File: src/rtl/qei_speed.sv
// Quadrature encoder front end: sync + glitch filter, x4 decode, position and windowed speed.
// Optional index line (zeroes pos_o on a filtered rising edge) is enabled by defining QEI_INDEX_EN.
`ifndef PID_RES
`define PID_RES 32
`endif

module qei_speed #(
  parameter int nbits      = `PID_RES,
  parameter int SAMPLE_DIV = 50000,
  parameter int FILT_LEN   = 3
) (
  input  logic             clk,
  input  logic             rst,
  input  logic             clr,
  input  logic             a_i,
  input  logic             b_i,
`ifdef QEI_INDEX_EN
  input  logic             z_i,
`endif
  output logic [nbits-1:0] pos_o,
  output logic [nbits-1:0] pv_o,
  output logic             pid_en_o,
  output logic             err_o
);

`ifdef QEI_INDEX_EN
  localparam int NL = 3;
`else
  localparam int NL = 2;
`endif
  localparam int CW = (FILT_LEN > 1) ? $clog2(FILT_LEN) : 1;
  localparam int SW = (SAMPLE_DIV > 2) ? $clog2(SAMPLE_DIV) : 1;
  localparam logic [CW-1:0] FMAX  = CW'(FILT_LEN - 1);
  localparam logic [SW-1:0] STERM = SW'(SAMPLE_DIV - 1);
  localparam logic [nbits-1:0] ONE = {{(nbits-1){1'b0}}, 1'b1};

  logic [NL-1:0] din;
  logic [NL-1:0] sync1;
  logic [NL-1:0] sync2;
  logic [NL-1:0] filt;
  logic [CW-1:0] cnt [NL];

  logic [1:0]       prev;
  logic             primed;
  logic [nbits-1:0] delta;
  logic             illegal;
  logic             index_zero;
  logic [SW-1:0]    scnt;
  logic [nbits-1:0] acc;

`ifdef QEI_INDEX_EN
  assign din = {z_i, a_i, b_i};
`else
  assign din = {a_i, b_i};
`endif

  // A line's filtered level moves only after FILT_LEN consecutive samples disagree with it.
  always_ff @(posedge clk) begin
    if (rst) begin
      sync1 <= '0;
      sync2 <= '0;
      filt  <= '0;
      for (int i = 0; i < NL; i++) cnt[i] <= '0;
    end else begin
      sync1 <= din;
      sync2 <= sync1;
      for (int i = 0; i < NL; i++) begin
        if (sync2[i] == filt[i]) begin
          cnt[i] <= '0;
        end else if (cnt[i] == FMAX) begin
          filt[i] <= sync2[i];
          cnt[i]  <= '0;
        end else begin
          cnt[i] <= cnt[i] + 1'b1;
        end
      end
    end
  end

  function automatic logic [1:0] phase(input logic [1:0] ab);
    case (ab)
      2'b00:   phase = 2'd0;
      2'b01:   phase = 2'd1;
      2'b11:   phase = 2'd2;
      default: phase = 2'd3;
    endcase
  endfunction

  // prev tracks the filtered pair even during clr so nothing is counted once clr drops.
  always_ff @(posedge clk) begin
    if (rst) begin
      prev   <= 2'b00;
      primed <= 1'b0;
    end else begin
      prev   <= filt[1:0];
      primed <= 1'b1;
    end
  end

  always_comb begin
    logic [1:0] d;
    delta   = '0;
    illegal = 1'b0;
    d       = phase(filt[1:0]) - phase(prev);
    if (primed) begin
      case (d)
        2'd1:    delta = ONE;
        2'd3:    delta = '1;
        2'd2:    illegal = 1'b1;
        default: delta = '0;
      endcase
    end
  end

`ifdef QEI_INDEX_EN
  logic z_q;
  always_ff @(posedge clk) begin
    if (rst) z_q <= 1'b0;
    else     z_q <= filt[2];
  end
  assign index_zero = filt[2] & ~z_q;
`else
  assign index_zero = 1'b0;
`endif

  // A count on the terminal cycle is folded into the window being published.
  always_ff @(posedge clk) begin
    if (rst || clr) begin
      pos_o    <= '0;
      pv_o     <= '0;
      pid_en_o <= 1'b0;
      err_o    <= 1'b0;
      scnt     <= '0;
      acc      <= '0;
    end else begin
      pos_o <= index_zero ? '0 : pos_o + delta;
      err_o <= err_o | illegal;
      if (scnt == STERM) begin
        scnt     <= '0;
        pv_o     <= acc + delta;
        acc      <= '0;
        pid_en_o <= 1'b1;
      end else begin
        scnt     <= scnt + 1'b1;
        acc      <= acc + delta;
        pid_en_o <= 1'b0;
      end
    end
  end

endmodule

File: config.mk
export PLATFORM = asap7
export DESIGN_NAME = qei_speed
export DESIGN_NICKNAME = d
export VERILOG_FILES = /design/src/rtl/qei_speed.sv
export SDC_FILE = /design/constraint.sdc
export NUM_CORES = 1
export LEC_CHECK = 0
export ABC_CLOCK_PERIOD_IN_PS = 850
export BUFFER_PORTS_ARGS = -buffer_cell BUFx4_ASAP7_75t_R
export CAP_MARGIN = 20
export CORE_MARGIN = 1
export CORE_UTILIZATION = 40
export CORNER = WC
export CTS_CLUSTER_DIAMETER = 10
export CTS_CLUSTER_SIZE = 25
export DETAILED_ROUTE_END_ITERATION = 8
export PLACE_DENSITY = 0.72
export SETUP_SLACK_MARGIN = 40.0
export SYNTH_ARGS = -nofsm -noshare
export SYNTH_HDL_FRONTEND = slang
export SYNTH_SLANG_ARGS = --single-unit
File: constraint.sdc
# times in ps, capacitances in fF
create_clock -name clk -period 850 [get_ports clk]
set_input_delay 42.5 -clock clk [delete_from_list [all_inputs] [get_ports clk]]
set_output_delay 42.5 -clock clk [all_outputs]
set_load 1 [all_outputs]
After elaboration in Yosys (flattened, before gate mapping)
Memories as Yosys holds them, arrays and structs flattened.
Cells that the tools add are included.
Storage, ports and cells
  register bits: 123
  latch bits: 0
  RAM bits: 4
  bits in read-only memories: 0
  input port bits: 5
  output and inout bits: 66
  word-level logic and storage cells: 84
  memories: 1
Cells by class
  add/sub/neg operators: 6
  $mul: 0
  divide/modulo/power cells: 0
  order comparisons: 0
  equality and inequality tests: 12
  shifts and indexed selects: 0
  mux-type cells: 38
  bitwise gates (word level): 9
  reduce and logical (&&, ||, !) cells: 6
Memory list
  cnt: words 2, width 2, rd ports 2, clocked after memory_dff 0, write ports 2, line 41  | logic [CW-1:0] cnt [NL];
Operators with widths (count)
  32-bit adder: 2
  32-bit case mux with 2 select lines: 1
  32-bit two-way mux: 1
  1-bit two-way mux: 28
  16-bit by 1-bit adder with 16-bit output, second input constant: 1
  16-bit == test, second input constant: 1
  2-bit == test, second input constant: 6
  2-bit two-way mux: 6
  2-bit case mux with 3 select lines: 2
  1-bit OR: 7
  2-bit by 1-bit == test with 1-bit output, second input constant: 3
  2-bit by 1-bit adder with 2-bit output, second input constant: 2
  2-bit logical NOT: 2
  2-bit AND reduction: 2
  1-bit == test: 2
  1-bit NOT: 2
  2-bit OR reduction: 1
  2-bit subtractor: 1
  1-bit logical OR: 1

Logic depth before layout (Yosys ltp)
Gate-level depths: netlist of the first run.
An unclocked memory read counts as a cell.
  depth in word-level cells: 8
  gate-level depth with buffers: 19
  mapped depth without buffers: 14

Worst setup path after synthesis of the first run
OpenSTA, ideal clock, no wires.
  path type: register to register
  start point: register filt[1]
  end point: register pos_o[26]
  setup time: 28.1 ps
  arrival time: 933.5 ps
  required time: 821.9 ps
  slack: -111.6 ps
  stages on the path, launching flop included: 20
  path buffers: 6
  clock period less this slack: 961.6 ps
  cell sequence: DFFHQNx1 BUFx4f XNOR2x1 OR3x1 BUFx6f INVx5 BUFx4f BUFx4f BUFx2 BUFx2 FAx1 AND4x1 OR4x1 AO22x1 OA22x2 OR3x1 AO32x1 OA21x2 XNOR2x2 AND2x2
On the way
  longest elaborated chain between the ends: 7
  elaborated cells on any way between the ends: 10
  classes of those cells: add/sub (2); eq/ne (4); mux (3); reduce/logical (1)
Ends and longest elaborated chain
  start: declaration: line 40  | logic [NL-1:0] filt;
  start signal: indexed assignment: line 71  | filt[i] <= sync2[i];
  2-bit == test, or another cell as far along: line 81  | case (ab)
  2-bit case mux with 3 select lines (*): line 81
  2-bit subtractor (*): line 104  | d = phase(filt[1:0]) - phase(prev);
  2-bit == test or 2-bit by 1-bit == test with 1-bit output (tied branches): line 106  | case (d)
  32-bit case mux with 2 select lines (*): line 106
  32-bit two-way mux (*): line 105  | if (primed) begin
  32-bit adder (*): line 136  | pos_o <= index_zero ? '0 : pos_o + delta;
  end signal: assignment: line 136
  end: declaration: line 20  | output logic [nbits-1:0] pos_o,
Every way passes the cells marked *; elsewhere a longest branch is shown, timed or not.
A chain may end at the register's enable or synchronous reset.

Worst setup path after layout of the first run
  start point: register prev[0]
  end point: register pos_o[26]
On the way
  longest elaborated chain between the ends: 7
  elaborated cells on any way between the ends: 10
  classes of those cells: add/sub (2); eq/ne (4); mux (3); reduce/logical (1)
Ends and longest elaborated chain
  start: declaration: line 43  | logic [1:0] prev;
  start signal: assignment: line 95  | prev <= filt[1:0];
  2-bit == test, or another cell as far along: line 81
  2-bit case mux with 3 select lines (*): line 81
  2-bit subtractor (*): line 104
  2-bit == test or 2-bit by 1-bit == test with 1-bit output (tied branches): line 106
  32-bit case mux with 2 select lines (*): line 106
  32-bit two-way mux (*): line 105
  32-bit adder (*): line 136
Marks and branches as above.

==> qor.txt, run 1 <==
vias in the first global route -> 7882
RSZ-0062 raised after global routing -> no
DRT Pass-1 Iters -> 3
worst reg2reg path endpoint -> pos_o[26]
dpl cells -> 1133
CTS tree -> done
mapped cell area -> 127 um2
Max Fclk -> 1280 MHz
Total GRT Usage -> 0.0761
Worst EP required -> 953 ps
CTS sink count -> 127
Clk Latency, worst-skew pair -> 129 ps
Placement Rows -> 65
drt initial violations -> 224
Synth Warn # -> 1
Clock Root Buffer -> BUFx4
mean number of vias per cell -> 7.45
#FFs+latches synth -> 127
routed length per instance -> 2.08 um
post-synthesis net count -> 1030
routability cong. -> 0.548
VDD IR max -> 1.19 mV
gr ovfl total -> 0
Nets -> 1046
Worst-path clk slew -> 25 ps
worst hold path cell count -> 4
status -> complete, no violations
arrival time worst endpoint -> 887 ps
Mapped Cells -> 1023
Pwr Density -> 2200 nW/um2
top cells by area, synth -> DFFHQNx1 (29%), XNOR2x2 (13%), AND2x2 (6.5%)
Yosys cell types -> 41
commonest cells in the netlist -> DFFHQNx1 (127), INVx1 (114), XNOR2x2 (107), AND2x2 (95), BUFx2 (89)
top layer in use -> M5
worst slew pin tran -> 237 ps
CP Capture Type -> flip-flop
DIE AREA -> 393 um2
R2R Path Start -> prev[0]
Lkg Pwr -> 2300 nW
Initial Utilization -> 0.408
post-route setup TNS -> 0 ps
Post-synth ARST share -> 0
Final Critical Period -> 783 ps
r2r setup slk -> 67 ps
total wire length -> 2450 um
via count of the routed design -> 8801
DRC -> 0
Syn Area/Cell -> 0.124 um2
Synth Flop Type -> DFFHQNx1
worst r2r path cells -> 14
count leader, synth -> DFFHQNx1
ANT cells -> 0
Hold Vio Cnt, Final -> 0
Cell Count, Final, Fillers Out -> 1182
sequential share of the synthesized area -> 0.291
fraction of layout cells with a size suffix above 1 -> 0.404
share of the synthesized area in the top cell type -> 0.291
Max Cap Viol -> 0
clock tree buffer depth -> 2
M4 WL -> 228 um
number of placed I/O pins -> 71
first-pass GRT wire length -> 3870 um
Clock Skew -> 10.5 ps
core box area -> 312 um2
port buffer count -> 70
H-tree depth -> 4
die height -> 19.8 um
final slew viol count -> 0
Syn-to-layout area delta -> 9.26%
DRT antenna net count -> 0
M2 WL -> 984 um
leading area contributor after synthesis -> DFFHQNx1
min-delay worst type -> in -> reg
Worst Hold End -> pos_o[1]
overall die width -> 19.8 um
hold_sp -> clr
Worst slew margin -> 0.259
Crit Path Max Fanout -> 5
post-DP HPWL -> 1710 um
Num CTS Buffers -> 17
class of the most critical setup path -> reg -> reg
largest net degree at the start of global routing -> 80
Tcrit/Tclk final -> 0.922
Startpoint Class -> flip-flop
Final setup viols -> 0
M3 Wirelength -> 1200 um
-- report_power, final --
part           internal (mW)  switching [mW]
combinational        0.00344         0.00434
sequential             0.140        0.000742
clock                 0.0865          0.0689
total                  0.230          0.0739
-- final cells by class --
class                      instances  area [um2]
fill                            1516         173
multi-input combinational        682        77.3
sequential                       127        37.0
timing repair buffer              95        9.14
inverter                         115        5.12
clock buffer                      19        4.01
tap                              130        3.79
clock inverter                    13        2.43
timing repair inverter             1      0.0875
-- critical path, stage by stage (launching register included) --
cell and delay (ps):
DFFHQNx1 100, XOR2x2 66, XNOR2x2 60, OR2x2 45, NOR2x1 28, FAx1 37
BUFx3 44, OR4x1 68, AO22x2 49, OA22x2 51, OR3x1 47, AO32x1 53
OA21x2 40, XNOR2x2 42, AND2x2 28
-- flip-flops by register name, summed over array words and instances, names as in the netlist --
register,count
pid_en_o,1
primed,1
pos_o,32
err_o,1
sync2,2
acc,32
sync1,2
pv_o,32
cnt,4
scnt,16
filt,2
prev,2
-- placed cells by master (no fill, tap or decap), types with 3 or more instances in the layout --
cell / instances
OR5x1: 27
AND3x1: 35
BUFx10: 17
OA21x2: 26
DFFHQNx1: 127
XNOR2x1: 5
AOI21x1: 15
NOR2x1: 29
NAND2x1: 50
OAI22x1: 6
XOR2x2: 14
INVx1: 113
AND4x1: 54
AO31x2: 4
OR2x2: 21
OR4x1: 24
BUFx2: 21
XNOR2x2: 107
AO22x1: 11
AOI22x1: 7
AND5x1: 17
OA211x2: 16
INVx3: 3
INVx6: 4
OAI21x1: 14
OA31x2: 3
OA22x2: 3
OR3x1: 26
AO21x1: 46
NOR3x1: 5
BUFx4: 71
AO32x1: 8
AND2x2: 95
-- cell families (layout without fill, tap and decap cells) --
logic type,count (synthesis),after routing,synth area share
flops,127,127,0.291
xor+xnor,126,126,0.159
simple gates,386,386,0.289
buf+inv,214,243,0.101
compound gates,168,168,0.157
fa+ha+maj,2,2,0.00321
-- what timing repair did --
| action | in CTS | in global routing |
|---|---|---|
| pin swaps | 0 | 4 |
| hold buffers | 9 | 2 |
| gates resized for setup | 0 | 3 |
| setup buffers | 1 | 4 |
| endpoints found under the setup margin | 2 | 6 |
| hold endpoints to repair | 16 | 2 |
| gates cloned | 0 | 1 |
-- per-stage QoR --
stage / utilization / instance area [um2] / power (mW) / hold WS (ps) / worst slack, ps
4_1_cts: 0.444 / 138 / 0.308 / 1.36 / 40.4
3_5_place_dp: 0.421 / 131 / 0.155 / 71.8 / 45.9
5_1_grt: 0.446 / 139 / 0.313 / 4.47 / 51.5
2_1_floorplan: - / 128 / 0.154 / 52.1 / 6.43
3_3_place_gp: 0.421 / 131 / 0.155 / 71.4 / 53.0
6_report: 0.446 / 139 / 0.306 / 7.75 / 66.6
-- metal layers --
metal,track usage,up-vias
M1,-,3493
M2,0.179,4834
M3,0.151,419
M4,0.0240,55
M5,0.0162,0
M6,0,0
M7,0,-
-- how the worst max path moves through the flow --
stage	startpoint	to	slack (ps)	cells past startpoint
2_1_floorplan	filt[1]	pos_o[26]	6	19
3_3_place_gp	filt[1]	pv_o[24]	53	14
3_5_place_dp	filt[1]	pv_o[24]	46	14
4_1_cts	filt[1]	pv_o[24]	40	14
5_1_grt	filt[0]	pos_o[26]	52	14
6_report	prev[0]	pos_o[26]	67	14
No activity file was read; power rests on OpenSTA's default activity.
==> run 2: changes to the inputs <==
--- a/config.mk
+++ b/config.mk
@@ -5,6 +5,7 @@
 export SDC_FILE = /design/constraint.sdc
 export NUM_CORES = 1
 export LEC_CHECK = 0
+export ABC_AREA = 1
 export ABC_CLOCK_PERIOD_IN_PS = 850
 export BUFFER_PORTS_ARGS = -buffer_cell BUFx4_ASAP7_75t_R
 export CAP_MARGIN = 20
==> constraint.sdc (replaced) <==
# times in ps, capacitances in fF
create_clock -name clk -period 850 [get_ports clk]
set_input_delay 85 -clock clk [delete_from_list [all_inputs] [get_ports clk]]
set_output_delay 85 -clock clk [all_outputs]
set_load 1 [all_outputs]
==> run 2 against run 1 <==
  * Routed wire length rose by 4.9%
  * Cell count rose by 18%
  * Non-clock buffer count fell by 8
  * Clock power rose by 22%
  * Synthesized cell count rose by 14%
  * Combinational power fell by 19%
  * Die area rose by 8.1%
  * Sequential share of layout area fell by 2.6 points
  * Sequential cell count did not move
  * Via count rose by 4.3%
  * Power rose by 10%
  * Largest cell class unchanged
==> qor.txt, run 2 <==
die height -> 20.6 um (+4.0%)
most frequent cells in the layout -> INVx1 (203), DFFHQNx1 (125), NOR2x1 (120), NAND2x1 (119), XOR2x2 (106)
count leader, synth -> INVx1
ANT cells -> 0 (unchanged)
register area -> 37.1 um2 (about the same)
worst slew pin tran -> 235 ps (-2.18 ps)
Worst EP required -> 951 ps (-3 ps)
vias in the first global route -> 8502 (+7.9%)
Tcrit/Tclk final -> 0.904 (-0.0179)
min-delay worst type -> in -> reg
final slew viol count -> 0 (unchanged)
Worst path depth -> 16 (+2)
H-tree depth -> 4 (unchanged)
post-synthesis net count -> 1175 (+14%)
postcts setup bufs -> 0 (-1)
Largest stage delay, worst path -> 127 ps (+26 ps)
arrival time worst endpoint -> 869 ps (-18 ps)
dpl cells -> 1356 (+20%)
Max Cap Viol -> 0 (unchanged)
Crit-path slowest cell -> DFFHQNx2
port buffer count -> 70 (unchanged)
Post-synth ARST share -> 0 (unchanged)
Nets -> 1249 (+19%)
number of placed I/O pins -> 71 (unchanged)
drt initial violations -> 133 (-41%)
commonest non-fill, non-tap cell in the layout -> INVx1
share of the synthesized area in the top cell type -> 0.267 (-0.0241)
routability cong. -> 0.595 (+8.6%)
Max Fclk -> 1300 MHz (+2.0%)
M2 WL -> 1110 um (+13%)
Yosys cell types -> 36 (-12%)
Worst slew margin -> 0.266 (+0.00680)
sequential share of the synthesized area -> 0.267 (-0.0241)
CTS tree -> done
#FFs+latches synth -> 127 (unchanged)
M3 Wirelength -> 1210 um (+1.1%)
worst r2r path cells -> 16 (+2)
clock tree buffer depth -> 2 (unchanged)
top layer in use -> M5
delay-heaviest family, CP -> simple AND/OR/NAND/NOR gates
status -> complete, no violations
DRT Pass-1 Iters -> 3 (unchanged)
core box area -> 341 um2 (+9.4%)
Placement Rows -> 68 (+4.6%)
Num CTS Buffers -> 17 (unchanged)
Syn-to-layout area delta -> 11.1%
fraction of layout cells with a size suffix above 1 -> 0.292 (-0.112)
Clock Skew -> 8.20 ps (-2.26 ps)
Switching Share -> 0.197 (-0.0441)
Top Registers -> acc (32), pos_o (32), pv_o (32)
Clk Latency, worst-skew pair -> 126 ps (-2 ps)
fill count -> 1736 (+15%)
VDD IR max -> 1.19 mV (about the same)
Clock Root Buffer -> BUFx4
Crit Path Max Fanout -> 22 (+17)
DRT antenna net count -> 0 (unchanged)
Final Critical Period -> 768 ps (-15.2 ps)
mapped cell area -> 139 um2 (+9.0%)
RSZ-0062 raised after global routing -> no
Clock Power Share -> 0.560 (+0.052)
r2r setup slk -> 82 ps (+15 ps)
DRC -> 0 (unchanged)
class of the most critical setup path -> reg -> reg
routed length per instance -> 1.85 um (-11%)
gr ovfl total -> 0 (unchanged)
Cell Count, Final, Fillers Out -> 1391 (+18%)
largest net degree at the start of global routing -> 39 (-51%)
Internal -> 269 uW (+17%)
Worst-path clk slew -> 22 ps (-3 ps)
post-route setup TNS -> 0 ps (unchanged)
multi-input combinational cell area -> 88.0 um2 (+14%)
CTS sink count -> 127 (unchanged)
Mapped Cells -> 1168 (+14%)
worst hold path cell count -> 3 (-1)
Startpoint Class -> flip-flop
Lkg Pwr -> 2290 nW (-0.49%)
post-DP HPWL -> 2050 um (+20%)
Final setup viols -> 0 (unchanged)
commonest cells in the netlist -> INVx1 (206), DFFHQNx1 (127), NOR2x1 (120), NAND2x1 (119), XOR2x2 (106)
top cells by area, synth -> DFFHQNx1 (27%), XOR2x2 (12%), NOR2x1 (7.6%)
M4 WL -> 201 um (-12%)
leading area contributor after synthesis -> DFFHQNx1
CP Buf/Inv Count -> 3 (+2)
Total GRT Usage -> 0.0748 (-0.00123)
total wire length -> 2570 um (+4.9%)
overall die width -> 20.6 um (+4.0%)
mean number of vias per cell -> 6.60 (-11%)
Hold Vio Cnt, Final -> 0 (unchanged)
Synth Flop Type -> DFFHQNx1
Initial Utilization -> 0.407 (-0.00131)
via count of the routed design -> 9182 (+4.3%)
first-pass GRT wire length -> 4130 um (+6.6%)
Sw Pwr -> 66.6 uW (-9.9%)
Pwr Density -> 2190 nW/um2 (-0.53%)
Synth Warn # -> 1 (unchanged)
crit-path cells -> XOR2x2 -> NAND2x1 -> AOI21x1 -> OAI21x1 -> BUFx6f -> BUFx3 -> XOR2x1 -> NOR2x1 -> NAND2x2 -> OAI21x1 -> NOR2x1 -> NOR2x1 -> INVx1 -> AOI21x1 -> OAI21x1 -> NAND2x2
Seq pwr share -> 0.416 (-0.045)
Syn Area/Cell -> 0.119 um2 (-4.5%)
CP Capture Type -> flip-flop
DIE AREA -> 425 um2 (+8.1%)
Gate power share -> 0.023 (-0.009)
[run 2: cell types whose count changed after synthesis, sizes merged, moves of 32 or more]
cell   change
AND2      -55
AND4      -52
AOI21     +64
BUF       -67
INV       +98
NAND2     +82
NOR2      +96
OA21      +32
OAI21     +74
XNOR2    -105
XOR2      +94
[run 2: power groups by stage]
stage	Combinational (mW)	Sequential [mW]	Clock (mW)
after global routing	0.00817	0.140	0.197
after detailed placement	0.00775	0.145	0
after floorplan	0.00659	0.145	0
after CTS	0.00793	0.141	0.191
after global placement	0.00769	0.145	0
final	0.00783	0.141	0.189
[run 2: layout make-up]
type	count	area share
multi-input combinational	796	0.571
sequential	127	0.241
inverter	213	0.0614
timing repair buffer	87	0.0567
clock buffer	26	0.0408
tap	136	0.0257
clock inverter	6	0.00331
[run 2: stage by stage]
stage	utilization	cell area, um2	hold slack (ps)	setup slack (ps)	total power, mW
2_1_floorplan	-	139	71.7	174	0.152
3_3_place_gp	0.431	147	71.8	86.7	0.153
3_5_place_dp	0.431	147	72.6	73.0	0.153
4_1_cts	0.452	154	15.1	67.9	0.340
5_1_grt	0.452	154	11.1	40.8	0.346
6_report	0.452	154	19.9	81.8	0.338
[run 2: per-layer routing]
layer  GRT usage  vias to the layer above
M4        0.0223                       58
M6             0                        0
M1             -                     3819
M5        0.0173                        0
M2         0.181                     4962
M3         0.144                      343
M7             0                        -
[run 2: worst min-delay path, cell delays in order]
cell and delay [ps]:
BUFx2 19, BUFx4 43, NOR2x1 18
[run 2: final timing paths]
check | startpoint | endpoint
setup / recovery | filt[0] | pv_o[27]
hold / removal | rst | sync2[1]
setup reg to reg | filt[0] | pv_o[27]
hold reg to reg | sync1[0] | sync2[0]
[run 2: what timing repair did]
item,CTS,global route
hold buffers,3,0
endpoints found under the hold margin,7,0
resized for setup,0,2
setup endpoints to repair,0,5
[run 2: cells by family (layout without fill, tap and decap cells)]
group / Yosys count / after routing / synth area share
xor+xnor: 115 / 115 / 0.133
compound gates: 311 / 311 / 0.248
flops: 127 / 127 / 0.267
simple gates: 368 / 368 / 0.250
fa+ha+maj: 2 / 2 / 0.00294
buf+inv: 245 / 332 / 0.0982
==> run 3: changes to the inputs <==
--- a/config.mk
+++ b/config.mk
@@ -6,7 +6,7 @@
 export NUM_CORES = 1
 export LEC_CHECK = 0
 export ABC_AREA = 1
-export ABC_CLOCK_PERIOD_IN_PS = 850
+export ABC_CLOCK_PERIOD_IN_PS = 730
 export BUFFER_PORTS_ARGS = -buffer_cell BUFx4_ASAP7_75t_R
 export CAP_MARGIN = 20
 export CORE_MARGIN = 1
@@ -15,7 +15,7 @@
 export CTS_CLUSTER_DIAMETER = 10
 export CTS_CLUSTER_SIZE = 25
 export DETAILED_ROUTE_END_ITERATION = 8
-export PLACE_DENSITY = 0.72
+export PLACE_DENSITY = 0.7
 export SETUP_SLACK_MARGIN = 40.0
 export SYNTH_ARGS = -nofsm -noshare
 export SYNTH_HDL_FRONTEND = slang
==> constraint.sdc (replaced) <==
# times in ps, capacitances in fF
create_clock -name clk -period 730 [get_ports clk]
set_input_delay 73 -clock clk [delete_from_list [all_inputs] [get_ports clk]]
set_output_delay 73 -clock clk [all_outputs]
set_load 1 [all_outputs]
==> run 3 against run 2 <==
  * Routed wire length up 1.5%
  * Final area up 3.4%
  * Via count up 2.2%
  * Sequential cell count unchanged
  * Largest power group unchanged
==> qor.txt, run 3 (same netlist as run 2, synthesis figures left out) <==
Clock Root Buffer -> BUFx4
first-pass GRT wire length -> 4180 um (+1.3%)
Clock Skew -> 9.60 ps (+1.41 ps)
overall die width -> 20.6 um (unchanged)
post-route setup TNS -> 0 ps (unchanged)
Nets -> 1299 (+4.0%)
Num CTS Buffers -> 17 (unchanged)
commonest non-fill, non-tap cell in the layout -> INVx1
multi-input combinational cell area -> 89.2 um2 (+1.3%)
worst hold path cell count -> 3 (unchanged)
Crit Path Max Fanout -> 9 (-59%)
post-DP HPWL -> 2070 um (+0.74%)
DP Area -> 148 um2 (+0.54%)
clock tree buffer depth -> 2 (unchanged)
drt initial violations -> 118 (-11%)
Top Registers -> acc (32), pos_o (32), pv_o (32)
register area -> 37.0 um2 (about the same)
Max Cap Viol -> 0 (unchanged)
Final Critical Period -> 685 ps (-83.0 ps)
DRC -> 0 (unchanged)
H-tree depth -> 4 (unchanged)
Cell Count, Final, Fillers Out -> 1441 (+3.6%)
worst r2r path cells -> 17 (+1)
fraction of layout cells with a size suffix above 1 -> 0.339 (+0.0470)
most frequent cells in the layout -> INVx1 (196), DFFHQNx1 (127), NOR2x1 (115), NAND2x1 (107), XOR2x2 (106)
mean number of vias per cell -> 6.51 (-1.4%)
worst slew pin tran -> 229 ps (-5.99 ps)
Worst EP required -> 825 ps (-125 ps)
arrival time worst endpoint -> 780 ps (-88 ps)
Largest stage delay, worst path -> 94 ps (-32 ps)
final slew viol count -> 0 (unchanged)
Placement Rows -> 68 (unchanged)
Design Power -> 376 uW (+11%)
dpl cells -> 1365 (+0.66%)
Lkg Pwr -> 2420 nW (+5.8%)
Hold Vio Cnt, Final -> 0 (unchanged)
delay-heaviest family, CP -> simple AND/OR/NAND/NOR gates
core box area -> 341 um2 (unchanged)
Worst slew margin -> 0.285 (+0.0187)
via count of the routed design -> 9383 (+2.2%)
routed length per instance -> 1.81 um (-2.0%)
total wire length -> 2610 um (+1.5%)
number of placed I/O pins -> 71 (unchanged)
ANT cells -> 0 (unchanged)
VDD IR max -> 1.49 mV (+25%)
routability cong. -> 0.582 (-2.1%)
Pwr Density -> 2360 nW/um2 (+7.7%)
Initial Utilization -> 0.407 (unchanged)
vias in the first global route -> 8696 (+2.3%)
Worst-path clk slew -> 24 ps (+2 ps)
DRT Pass-1 Iters -> 4 (+1)
fill count -> 1680 (-3.2%)
largest net degree at the start of global routing -> 39 (unchanged)
crit-path cells -> BUFx2 -> AND2x2 -> OAI21x1 -> AOI21x1 -> OAI21x1 -> BUFx6f -> BUFx3 -> XOR2x2 -> NOR2x1 -> NAND2x1 -> BUFx3 -> NOR2x1 -> AND3x1 -> NAND2x1 -> AOI21x1 -> NOR2x1 -> OAI21x1
Syn-to-layout area delta -> 14.9%
CTS tree -> done
Total GRT Usage -> 0.0751 (+0.000289)
Max Fclk -> 1460 MHz (+12%)
status -> complete, no violations
min-delay worst type -> in -> reg
class of the most critical setup path -> reg -> reg
gr ovfl total -> 0 (unchanged)
Clk Latency, worst-skew pair -> 127 ps (about the same)
Final setup viols -> 0 (unchanged)
CP Buf/Inv Count -> 4 (+1)
DRT antenna net count -> 0 (unchanged)
Crit-path slowest cell -> DFFHQNx1
RSZ-0062 raised after global routing -> yes
DIE AREA -> 425 um2 (unchanged)
CTS sink count -> 127 (unchanged)
CP Capture Type -> flip-flop
port buffer count -> 70 (unchanged)
Startpoint Class -> flip-flop
post-route cell area -> 159 um2 (+3.4%)
Worst path depth -> 17 (+1)
Tcrit/Tclk final -> 0.939 (+0.0349)
die height -> 20.6 um (unchanged)
-- run 3: cell types whose count changed in the layout (fill, tap and decap cells not counted), moves of 3 or more --
| cell | before | now |
|---|---|---|
| NAND2x2 | 13 | 25 |
| BUFx6f | 3 | 6 |
| NOR2x2 | 5 | 10 |
| INVx2 | 10 | 17 |
| NOR2x1 | 120 | 115 |
| INVx5 | 1 | 4 |
| INVx1 | 203 | 196 |
| BUFx12f | 0 | 3 |
| NAND2x1 | 119 | 107 |
| BUFx2 | 9 | 44 |
| BUFx3 | 3 | 12 |
-- run 3: through the flow --
stage	hold slack [ps]	setup slack [ps]	utilization
6_report	6.34	44.8	0.467
5_1_grt	0.264	16.3	0.467
4_1_cts	2.82	40.0	0.455
3_5_place_dp	72.1	27.5	0.433
3_3_place_gp	71.8	38.3	0.433
2_1_floorplan	71.7	53.8	-
-- run 3: report_power, final --
part | switching [mW] | total, mW | internal, mW
sequential | 0.000413 | 0.164 | 0.163
clock | 0.0714 | 0.203 | 0.132
combinational | 0.00491 | 0.00916 | 0.00227
total | 0.0767 | 0.376 | 0.297
-- run 3: metal layers --
| layer | global-route usage | wire [um] | vias up | part of all wire |
|---|---|---|---|---|
| M1 | - | - | 3919 | - |
| M2 | 0.186 | 1110 | 5049 | 0.43 |
| M3 | 0.144 | 1240 | 356 | 0.47 |
| M4 | 0.0216 | 220 | 59 | 0.084 |
| M5 | 0.0145 | 44 | 0 | 0.017 |
| M6 | 0 | 0 | 0 | 0 |
| M7 | 0 | 0 | - | 0 |
-- run 3: final timing paths --
kind	start	endpoint	slack, ps
max reg2reg	prev[1]	pv_o[24]	45
min	rst	sync2[0]	6
min reg2reg	sync1[0]	sync2[0]	72
max	prev[1]	pv_o[24]	45
-- run 3: worst register-to-register path, delay by kind of cell (launching register included) --
family | cells | stage delay, ps
and+or+nand+nor | 7 | 210
DFF | 1 | 94
buffers and inverters | 4 | 170
xor gates and xnor gates | 1 | 50
AOI/OAI and AO/OA | 5 | 132
-- run 3: what timing repair did --
item / in CTS / in global routing
cloned: 0 / 0
setup buffers: 8 / 33
hold buffers: 3 / 0
pin swaps: 11 / 31
endpoints found under the setup margin: 28 / 54
endpoints found under the hold margin: 7 / 0
resized for setup: 9 / 35
-- run 3: final cells by class --
class	count	share of cell area
sequential	127	0.233
inverter	213	0.0601
tap	136	0.0249
clock inverter	7	0.00394
clock buffer	25	0.0352
timing repair buffer	137	0.0835
multi-input combinational	796	0.560
